[config.mk]
export PLATFORM = ihp-sg13g2
export DESIGN_NAME = btn_press_conditioner
export DESIGN_NICKNAME = d
export VERILOG_FILES = /design/src/rtl/btn_press_conditioner.sv
export SDC_FILE = /design/constraint.sdc
export NUM_CORES = 1
export LEC_CHECK = 0
export BUFFER_PORTS_ARGS = -buffer_cell sg13g2_buf_2
export CAP_MARGIN = 10
export CELL_PAD_IN_SITES_DETAIL_PLACEMENT = 1
export CELL_PAD_IN_SITES_GLOBAL_PLACEMENT = 2
export CORE_ASPECT_RATIO = 1.1
export CORE_UTILIZATION = 35
export DETAILED_ROUTE_END_ITERATION = 12
export GPL_TIMING_DRIVEN = 0
export PLACE_DENSITY = 0.73
export SETUP_SLACK_MARGIN = 0.02
export SYNTH_ARGS = -nofsm -noshare
export SYNTH_HDL_FRONTEND = slang
export SYNTH_SLANG_ARGS = --single-unit
export TNS_END_PERCENT = 1
[constraint.sdc]
create_clock -name CLK -period 1.25 [get_ports CLK]
set_clock_uncertainty 0.2 [all_clocks]
set_input_delay 0.1875 -clock CLK [delete_from_list [all_inputs] [get_ports CLK]]
set_output_delay 0.1875 -clock CLK [all_outputs]
set_load 0.01 [all_outputs]
[src/rtl/btn_press_conditioner.sv]
// ============================================================================
//  Module      : btn_press_conditioner
//  Description : Synchronises and debounces a raw push-button, emitting
//                PRESS / RELEASE / LONG_PRESS / REPEAT pulses and a clean level.
//  Revision    : 1.0 - initial release
// ============================================================================
`timescale 1ns/1ps
`default_nettype none

module btn_press_conditioner #(
    parameter int DEBOUNCE_CYCLES = 4,
    parameter int LONG_CYCLES     = 16,
    parameter int REPEAT_CYCLES   = 8,
    parameter int CNT_W           = 16
) (
    input  logic CLK,
    input  logic BTN_RST,
    input  logic BTN_IN,
    output logic PRESS,
    output logic RELEASE,
    output logic LONG_PRESS,
    output logic REPEAT,
    output logic LEVEL
);

    localparam logic [CNT_W-1:0] C_DB_LAST     = CNT_W'(DEBOUNCE_CYCLES - 1);
    localparam logic [CNT_W-1:0] C_LONG_LAST   = CNT_W'(LONG_CYCLES - 1);
    localparam logic [CNT_W-1:0] C_REPEAT_LAST = CNT_W'(REPEAT_CYCLES - 1);
    localparam logic [CNT_W-1:0] C_ONE         = CNT_W'(1);

    typedef enum logic [2:0] {
        S_IDLE       = 3'd0,
        S_DB_PRESS   = 3'd1,
        S_HELD       = 3'd2,
        S_LONG_HELD  = 3'd3,
        S_DB_RELEASE = 3'd4
    } state_t;

    state_t           r_state;
    logic [CNT_W-1:0] r_cnt;
    logic             r_long;
    logic             r_s1;
    logic             r_s2;
    logic             r_press;
    logic             r_release;
    logic             r_long_press;
    logic             r_repeat;
    logic             r_level;

    always_ff @(posedge CLK) begin
        if (BTN_RST) begin
            r_state      <= S_IDLE;
            r_cnt        <= '0;
            r_long       <= 1'b0;
            r_s1         <= 1'b0;
            r_s2         <= 1'b0;
            r_press      <= 1'b0;
            r_release    <= 1'b0;
            r_long_press <= 1'b0;
            r_repeat     <= 1'b0;
            r_level      <= 1'b0;
        end else begin
            r_s1         <= BTN_IN;
            r_s2         <= r_s1;
            r_press      <= 1'b0;
            r_release    <= 1'b0;
            r_long_press <= 1'b0;
            r_repeat     <= 1'b0;

            case (r_state)
                S_IDLE: begin
                    if (r_s2) begin
                        r_state <= S_DB_PRESS;
                        r_cnt   <= C_ONE;
                    end
                end

                S_DB_PRESS: begin
                    if (!r_s2) begin
                        r_state <= S_IDLE;
                        r_cnt   <= '0;
                    end else if (r_cnt == C_DB_LAST) begin
                        r_state <= S_HELD;
                        r_cnt   <= '0;
                        r_press <= 1'b1;
                        r_long  <= 1'b0;
                        r_level <= 1'b1;
                    end else begin
                        r_cnt <= r_cnt + C_ONE;
                    end
                end

                S_HELD: begin
                    if (!r_s2) begin
                        r_state <= S_DB_RELEASE;
                        r_cnt   <= C_ONE;
                    end else if (r_cnt == C_LONG_LAST) begin
                        r_state      <= S_LONG_HELD;
                        r_cnt        <= '0;
                        r_long_press <= 1'b1;
                        r_long       <= 1'b1;
                    end else begin
                        r_cnt <= r_cnt + C_ONE;
                    end
                end

                S_LONG_HELD: begin
                    if (!r_s2) begin
                        r_state <= S_DB_RELEASE;
                        r_cnt   <= C_ONE;
                    end else if (r_cnt == C_REPEAT_LAST) begin
                        r_cnt    <= '0;
                        r_repeat <= 1'b1;
                    end else begin
                        r_cnt <= r_cnt + C_ONE;
                    end
                end

                S_DB_RELEASE: begin
                    // A bounce back to pressed resumes the hold with a fresh period
                    if (r_s2) begin
                        r_state <= r_long ? S_LONG_HELD : S_HELD;
                        r_cnt   <= '0;
                    end else if (r_cnt == C_DB_LAST) begin
                        r_state   <= S_IDLE;
                        r_cnt     <= '0;
                        r_release <= 1'b1;
                        r_level   <= 1'b0;
                    end else begin
                        r_cnt <= r_cnt + C_ONE;
                    end
                end

                default: begin
                    r_state <= S_IDLE;
                    r_cnt   <= '0;
                    r_level <= 1'b0;
                end
            endcase
        end
    end

    assign PRESS      = r_press;
    assign RELEASE    = r_release;
    assign LONG_PRESS = r_long_press;
    assign REPEAT     = r_repeat;
    assign LEVEL      = r_level;

endmodule

`default_nettype wire
==> out/metrics.cfg, run 1 <==
[critical_path]
cp.required_ns=1.13
path_common_cell=buf_8
crit_buf_inv=5
crit_fanout=8
crit_type=reg2reg
critPathLaunchType=register
cp.arrival_ns=1.23
crit_chain=buf_8, buf_16, or4_1, buf_1, nand4_1, buf_2, buf_8, or3_1, a21oi_2
end_kind=register
critical_path.max_stage_delay_ns=0.20
cp_top_family=buffers and inverters
crit_path_top_delay_cell=dfrbpq_1
crit_path_start=r_s2
r2r_start=r_s2

[placement]
port-buffer-count=7
globalplace.congestion=0.4355
hpwl_um=4361

[sta]
worstMarginPinSlew_ns=0.2324
drv_fanout=0
fin_hold_ws_ns=0.04823
fmax_ghz=0.7393
rsz0062_at_grt=true
hold_violations=0
period_share=1.082
report.final.slew_viol_count=0
finalSetupViolations=17
worst_slack_ns=-0.1026
max-slew-margin-rel=0.9073
fin_crit_ns=1.353

[cts]
clk_latency_ns=0.20
cts_max_path_buffers=2
numCtsBuffers=5
htreeDepth=2
root_buffer=buf_4
clkTransAtPathRegs_ns=0.05
cts_tree=built
clock_sinks=27

[routing]
viasPerCell=6.050
drc=0
routed_wl_um=5975
drtIter0Drc=122
vias=1446
avgRoutedWirePerCell_um=25.00
ant_nets=0
drtPass1Iterations=4

[power_and_ir_drop]
power_leakage_uw=0.2537
total_power_uw=1604
vdd_ir_drop_max_mv=6.434
cellPowerDensity_nw_per_um2=448.8

[run]
cap_violations=0

[min_path]
hold_class=in2reg
min_from=BTN_RST

[floorplan]
die_h_um=129.2
die_area_um2=15590
rows=24
pin_count=8
coreArea_um2=7708
die_width_um=120.7
num_tap_cells=0
initial_utilization=0.3665

[status]
violations=setup timing
outcome=finished, violations left

[grt]
grt_max_degree=9
grt_pass1_wl_um=9410
grt_pass1_vias=1449
antenna_found_initial=0
overflow=0
grtUsageTotal=0.05529

[cells_and_area]
nNetsFinal=243
largest_register_ffs=16
utilization=0.4637
diodes=0
drive_above_1_share=0.2469
area_growth_pct=26.53
largest_register=r_cnt
largest_registers=r_cnt x16, r_state x3

[synthesis]
synth_cell_types=32
syn_inst=176
ys_seq_area_frac=0.4682
yosysWarningCount=1
syn-cell-area_um2=2825
syn_avg_cell_area_um2=16.05
ys_seq_elements=27

==> synthesized netlist by cell type, drive strengths merged <==
cell type	number	area [um2]
dfrbpq	27	1323
o21ai	15	136.1
a21oi	14	127.0
nand2	13	94.35
nand3	11	99.79
nor2	10	72.58
buf	9	99.79
nor4	9	130.6
inv	8	43.55
nand4	7	76.20
or3	7	90.72
a21o	6	76.20
and2	5	45.36
nand2b	5	45.36
nor2b	5	48.99
or4	5	72.58
nor3	4	36.29
xor2	4	58.06
a221oi	2	29.03
a22oi	2	21.70
and4	2	29.03
nand3b	2	25.40
and3	1	12.70
or2	1	9.072
tiehi	1	7.258
xnor2	1	14.52
==> cells by family (layout without fill, tap and decap cells) <==
logic type,Yosys count,in the layout,share of synthesized area
AOI/OAI and AO/OA,39,39,0.1381
buffers and inverters,17,54,0.05074
DFF,27,27,0.4682
xor gates and xnor gates,5,5,0.02569
other,1,27,0.002569
and+or+nand+nor,87,87,0.3147
==> power by group <==
part           switching, uW  internal (uW)
Combinational           49.8           39.1
Sequential              4.00           1170
Clock                    190            151
Total                    243           1360
==> final timing paths <==
check | to | slack (ns) | cells after the start
max | r_cnt[11] | -0.10 | 9
min | PRESS | 0.05 | 3
max reg2reg | r_cnt[11] | -0.10 | 9
min reg2reg | r_s2 | 0.06 | 1
==> layout by cell type, fill, tap and decap left out, types with 2 or more instances in the layout <==
master    synthesis  final
a221oi_1          2      2
xor2_1            4      4
o21ai_1          15     15
buf_4             2     11
nand3b_1          2      2
inv_1             8      9
and2_1            5      5
nand2_1          13     11
or3_1             6      6
nand2b_1          5      4
dfrbpq_1         27     18
buf_8             1      4
dfrbpq_2          0      9
nand4_1           7      7
a21oi_1          14     11
nand3_1          11     11
nor2b_1           4      4
buf_2             2     14
a21o_1            6      6
nor3_1            4      3
buf_1             4     14
nand2_2           0      2
nor2_1           10     10
nor4_2            3      8
or4_1             5      5
a22oi_1           2      2
tiehi             1     27
a21oi_2           0      3
==> worst reg2reg max path, stage by stage (launching register included) <==
cell	delay, ns
dfrbpq_1	0.20
buf_8	0.08
buf_16	0.07
or4_1	0.11
buf_1	0.09
nand4_1	0.09
buf_2	0.11
buf_8	0.08
or3_1	0.14
a21oi_2	0.07
==> stage by stage <==
step | std cells | setup TNS [ns] | setup slack [ns] | cell area (um2)
after detailed placement | 216 | -6.058 | -0.4371 | 3128
after CTS | 238 | -0.7626 | -0.08130 | 3484
after floorplan | 202 | 0 | 0.04424 | 3014
final | 239 | -1.129 | -0.1026 | 3574
after global placement | 209 | -2.018 | -0.1831 | 3077
after global routing | 239 | -2.575 | -0.1745 | 3574
==> cell type report <==
class                   instances  area [um2]
multi-input cells             131        1446
clock buffers                   5       72.58
inverters                       8       43.55
fillers                       542        4133
plain buffers                   8       92.53
flip-flops and latches         27        1339
repair buffers                 32       379.2
tie cells                      27       196.0
clock inverters                 1       5.443
==> per-layer routing <==
metal | vias to the layer above | routed length [um] | GRT usage
Metal5 | - | 0 | 0
Metal4 | 0 | 285 | 0.003395
Metal3 | 40 | 2021 | 0.06999
Metal2 | 648 | 3668 | 0.1596
Metal1 | 758 | - | -
==> what timing repair did <==
action                                  CTS  global route
endpoints found under the setup margin   25            25
gates resized for setup                  32            12
hold buffers                              1             0
endpoints found under the hold margin     1             0
pin swaps                                15            14
setup buffers                            16             1
(Power assumes the default switching activity.)
==> run 2, diff against run 1 <==
PLACE_DENSITY = 0.71   (was 0.73)
REMOVE_ABC_BUFFERS = 1   (was not set)
clock period = 1.3 ns   (was 1.25 ns; I/O delays follow)
==> out/metrics.cfg, run 2 (synthesis gave the netlist of run 1 again) <==
[grt]
grt_pass1_wl_um=9648  ; +2.5%
grtUsageTotal=0.05589  ; +0.0006017
grt_max_degree=9  ; unchanged
overflow=0  ; unchanged
grt_pass1_vias=1459  ; +0.69%
antenna_found_initial=0  ; unchanged

[placement]
port-buffer-count=7  ; unchanged
place_area_um2=3065  ; -2.0%
hpwl_um=4093  ; -6.2%
globalplace.congestion=0.4355  ; unchanged

[routing]
avgRoutedWirePerCell_um=24.39  ; -2.5%
ant_nets=0  ; unchanged
drtPass1Iterations=4  ; unchanged
drc=0  ; unchanged
vias=1436  ; -0.69%
routed_wl_um=5853  ; -2.0%
viasPerCell=5.983  ; -1.1%
drtIter0Drc=143  ; +17%

[power_and_ir_drop]
vdd_ir_drop_max_mv=5.053  ; -21%
power_leakage_uw=0.2551  ; +0.53%
cellPowerDensity_nw_per_um2=437.5  ; -2.5%
total_power_uw=1537  ; -4.2%

[critical_path]
r2r_start=r_state[0]
r2r_cells=8  ; -1
end_kind=register
crit_chain=buf_8, or4_1, buf_8, nand3_1, buf_4, buf_1, o21ai_1, a21oi_1
path_common_cell=buf_8
cp.arrival_ns=1.21  ; -0.02 ns
critPathLaunchType=register
cp.required_ns=1.18  ; +0.05 ns
critical_path.max_stage_delay_ns=0.26  ; +0.06 ns
crit_fanout=7  ; -1
crit_type=reg2reg
crit_path_top_delay_cell=or4_1
r2r_slack_ns=-0.03  ; +0.07 ns
r2r-end=r_cnt[12]

[cells_and_area]
diodes=0  ; unchanged
nNetsFinal=244  ; +0.41%
layout_commonest_cell=tiehi
area_growth_pct=24.34
final_cell_mix=27 x tiehi, 19 x buf_1, 16 x dfrbpq_1
largest_register_ffs=16  ; unchanged
largest_register=r_cnt
design_area_um2=3513  ; -1.7%
drive_above_1_share=0.2167  ; -0.03020
largest_registers=r_cnt x16, r_state x3

[cts]
htreeDepth=2  ; unchanged
clkTransAtPathRegs_ns=0.05  ; about the same
root_buffer=buf_4
numCtsBuffers=5  ; unchanged
clk_latency_ns=0.20  ; about the same
clock_sinks=27  ; unchanged
cts_max_path_buffers=2  ; unchanged
cts_tree=built

[floorplan]
coreArea_um2=7708  ; unchanged
pin_count=8  ; unchanged
die_width_um=120.7  ; unchanged
initial_utilization=0.3665  ; unchanged
rows=24  ; unchanged
die_area_um2=15590  ; unchanged
num_tap_cells=0  ; unchanged
die_h_um=129.2  ; unchanged

[run]
cap_violations=0  ; unchanged

[min_path]
whs_path_depth=1  ; -2
hold-path-endpoint=r_s2
min_from=r_s1
hold_class=reg2reg

[sta]
hold_violations=0  ; unchanged
fmax_ghz=0.7513  ; +1.6%
finalSetupViolations=3  ; -14
worst_slack_ns=-0.03105  ; +0.07156 ns
drv_fanout=0  ; unchanged
rsz0062_at_grt=true
fin_hold_ws_ns=0.06532  ; +0.01709 ns
worstMarginPinSlew_ns=0.2170  ; -0.01544 ns
report.final.slew_viol_count=0  ; unchanged
fin_crit_ns=1.331  ; -0.02156 ns
finalSetupTns_ns=-0.05213  ; +1.077 ns
max-slew-margin-rel=0.9135  ; +0.006159
period_share=1.024  ; -0.05820

[status]
outcome=finished, violations left
violations=setup timing

run 2: how the worst max path moves through the flow:
| stage | start | endpoint | slack, ns |
|---|---|---|---|
| floorplan | r_state[0] | r_cnt[11] | -0.06 |
| global placement | r_state[0] | r_cnt[14] | -0.32 |
| detailed placement | r_state[0] | r_cnt[4] | -0.35 |
| CTS | r_state[1] | r_cnt[5] | -0.02 |
| global route | r_state[0] | r_cnt[12] | -0.10 |
| finish | r_state[0] | r_cnt[12] | -0.03 |
run 2: metal layers:
layer | GRT usage | vias up | wire length, um
Metal1 | - | 759 | -
Metal2 | 0.1651 | 633 | 3640
Metal3 | 0.07046 | 44 | 2072
Metal4 | 0 | 0 | 140
Metal5 | 0 | - | 0
run 2: through the flow:
stage,util,instances,worst slack (ns)
final,0.4557,240,-0.03105
after global routing,0.4557,240,-0.1043
after CTS,0.4447,235,-0.02356
after detailed placement,0.3976,212,-0.3530
after global placement,0.3863,200,-0.3169
after floorplan,-,193,-0.05731
run 2: cell type report:
type,instances,area [um2]
clock inverter,1,5.443
tie,27,196.0
inverter,8,43.55
timing repair buffer,41,448.2
clock buffer,5,72.58
fill,550,4195
multi-input combinational,131,1404
sequential,27,1343
run 2: timing repair:
action                                  CTS  global route
hold buffers                              1             0
endpoints found under the hold margin     1             0
endpoints found under the setup margin   22            23
setup buffers                            19             5
gates resized for setup                  31            11
pin swaps                                 6             7
run 2: where the power goes:
part | switching (uW) | total [uW] | internal (uW)
sequential | 3.31 | 1130 | 1130
combinational | 45.9 | 78.0 | 32.0
clock | 184 | 329 | 145
run 2: critical path, delay by kind of cell (launching register included):
family	cells	cell delay, ns
DFF	1	0.20
and+or+nand+nor	2	0.30
buffers and inverters	4	0.37
AOI/OAI and AO/OA	2	0.14
==> run 3, diff against run 2 <==
ABC_AREA = 1   (was not set)
PLACE_DENSITY = 0.73   (was 0.71)
==> out/metrics.cfg, run 3 <==
[routing]
avgRoutedWirePerCell_um=21.26  ; -13%
drc=0  ; unchanged
drtIter0Drc=51  ; -64%
ant_nets=0  ; unchanged
drtPass1Iterations=3  ; -1
viasPerCell=5.187  ; -13%
routed_wl_um=5464  ; -6.6%
vias=1333  ; -7.2%

[critical_path]
crit_fanout=3  ; -4
cp.required_ns=1.19  ; about the same
crit_type=reg2reg
r2r_slack_ns=-0.23  ; -0.20 ns
critPathLaunchType=register
end_kind=register
cp.arrival_ns=1.42  ; +0.21 ns

[cells_and_area]
drive_above_1_share=0.3074  ; +0.09073
largest_registers=r_cnt x16, r_state x3
nNetsFinal=261  ; +7.0%
final_cell_mix=31 x buf_1, 27 x tiehi, 18 x inv_1
area_growth_pct=31.88
largest_register=r_cnt
utilization=0.4811  ; +0.02535
layout_commonest_cell=buf_1
largest_register_ffs=16  ; unchanged
diodes=0  ; unchanged
fin_cells=257  ; +7.1%

[cts]
clock_sinks=27  ; unchanged
root_buffer=buf_4
clk_latency_ns=0.19  ; about the same
htreeDepth=2  ; unchanged
numCtsBuffers=5  ; unchanged
cts_tree=built
clkTransAtPathRegs_ns=0.05  ; about the same
cts_max_path_buffers=2  ; unchanged

[synthesis]
synthFlopType=dfrbpq_1
syn_inst=178  ; +1.1%
yosysTopAreaCell=dfrbpq_1
synth_most_common_cell=nor2_1
yosysWarningCount=1  ; unchanged
synth_common_cells=29 x nor2_1, 27 x dfrbpq_1, 25 x inv_1, 19 x nand2_1, 18 x nor3_1
ys_seq_area_frac=0.5141  ; +0.04590
syn-cell-area_um2=2573  ; -8.9%
ys_seq_elements=27  ; unchanged
syn_avg_cell_area_um2=14.45  ; -10%
synth_cell_types=24  ; -25%
synthTopCellsByArea=dfrbpq_1 51%, nor2_1 8.2%, nor3_1 6.3%
synth_top_area_share=0.5141  ; +0.04590

[floorplan]
coreArea_um2=7053  ; -8.5%
rows=23  ; -4.2%
die_width_um=116.7  ; -3.2%
initial_utilization=0.3648  ; -0.001720
pin_count=8  ; unchanged
num_tap_cells=0  ; unchanged
die_area_um2=14580  ; -6.5%
die_h_um=124.9  ; -3.3%

[grt]
grt_pass1_vias=1345  ; -7.8%
overflow=0  ; unchanged
grt_max_degree=9  ; unchanged
antenna_found_initial=0  ; unchanged
grtUsageTotal=0.05289  ; -0.003000
grt_pass1_wl_um=8589  ; -11%

[sta]
fin_crit_ns=1.532  ; +0.2014 ns
fin_hold_ws_ns=0.07126  ; +0.005939 ns
finalSetupViolations=20  ; +17
max-slew-margin-rel=0.9041  ; -0.009359
hold_violations=0  ; unchanged
drv_fanout=0  ; unchanged
report.final.slew_viol_count=0  ; unchanged
fmax_ghz=0.6525  ; -13%
worstMarginPinSlew_ns=0.2404  ; +0.02347 ns
worst_slack_ns=-0.2325  ; -0.2014 ns
period_share=1.179  ; +0.1549
rsz0062_at_grt=true

[power_and_ir_drop]
vdd_ir_drop_max_mv=4.997  ; -1.1%
cellPowerDensity_nw_per_um2=630.1  ; +44%
power_leakage_uw=0.2160  ; -15%

[placement]
port-buffer-count=7  ; unchanged
place_ws_ns=-0.6272  ; -0.2741 ns
hpwl_um=3613  ; -12%
globalplace.congestion=0.4540  ; +4.2%
dp.cells=211  ; -0.47%

[status]
violations=setup timing
outcome=finished, violations left

[min_path]
hold_class=reg2reg

[run]
cap_violations=0  ; unchanged

## run 3: cell count changes after synthesis, sizes merged, moves of 5 or more
cell / change
a21oi: -7
o21ai: -5
inv: +21
nor2: +22
nand2b: -5
buf: -7
nand2: +7
nor3: +16
a21o: -6
or3: -7
nand4: -7
or4: -5
nor4: -5
## run 3: cell families (layout without fill, tap and decap cells)
family / count (synthesis) / count (layout) / synth area share
DFF: 27 / 27 / 0.5141
and+or+nand+nor: 100 / 100 / 0.3371
AOI/OAI and AO/OA: 19 / 19 / 0.07049
buffers and inverters: 31 / 84 / 0.07546
other: 1 / 27 / 0.002821
## run 3: metrics by stage
| stage | TNS (ns) | power, uW | area [um2] |
|---|---|---|---|
| 4_1_cts | -2.824 | 2082 | 3219 |
| 5_1_grt | -5.368 | 2245 | 3393 |
| 6_report | -2.943 | 2138 | 3393 |
| 3_5_place_dp | -9.553 | 1663 | 2818 |
| 2_1_floorplan | -1.582 | 1543 | 2740 |
| 3_3_place_gp | -8.543 | 1649 | 2803 |
## run 3: cell type report
type	count	area [um2]
fill	527	3660
sequential	27	1346
multi-input combinational	119	1159
timing repair buffer	49	422.8
tie	27	196.0
inverter	29	190.5
clock buffer	5	72.58
clock inverter	1	5.443
## run 3: worst max-delay path, stage by stage (launching register included)
cell and delay (ns):
dfrbpq_2 0.20, nand2_2 0.07, nor2_2 0.07, nand3_1 0.13, nor3_2 0.11, nand3_1 0.10, buf_4 0.11, nor3_2 0.08
nand3_1 0.14, buf_1 0.11, nand2_1 0.05, nor2_2 0.04
## run 3: path summary, 6_finish.rpt
| kind | start | end | depth (start not counted) |
|---|---|---|---|
| min reg2reg | r_s1 | r_s2 | 1 |
| max | r_cnt[0] | r_cnt[14] | 11 |
| max reg2reg | r_cnt[0] | r_cnt[14] | 11 |
| min | r_s1 | r_s2 | 1 |
## run 3: repair_timing
item / in CTS / in global routing
setup endpoints to repair: 22 / 24
endpoints found under the hold margin: 3 / 0
setup buffers: 28 / 11
resized for setup: 26 / 28
hold buffers: 2 / 0
pin swaps: 12 / 21
## run 3: metal layers
layer | vias to the layer above | routed length (um) | global-route usage
Metal4 | 0 | 82 | 0
Metal1 | 733 | - | -
Metal2 | 584 | 3461 | 0.1574
Metal3 | 16 | 1920 | 0.06691
Metal5 | - | 0 | 0
## run 3: power breakdown
part	switching [uW]	internal [uW]
sequential	28.9	1220
combinational	363	214
clock	172	145
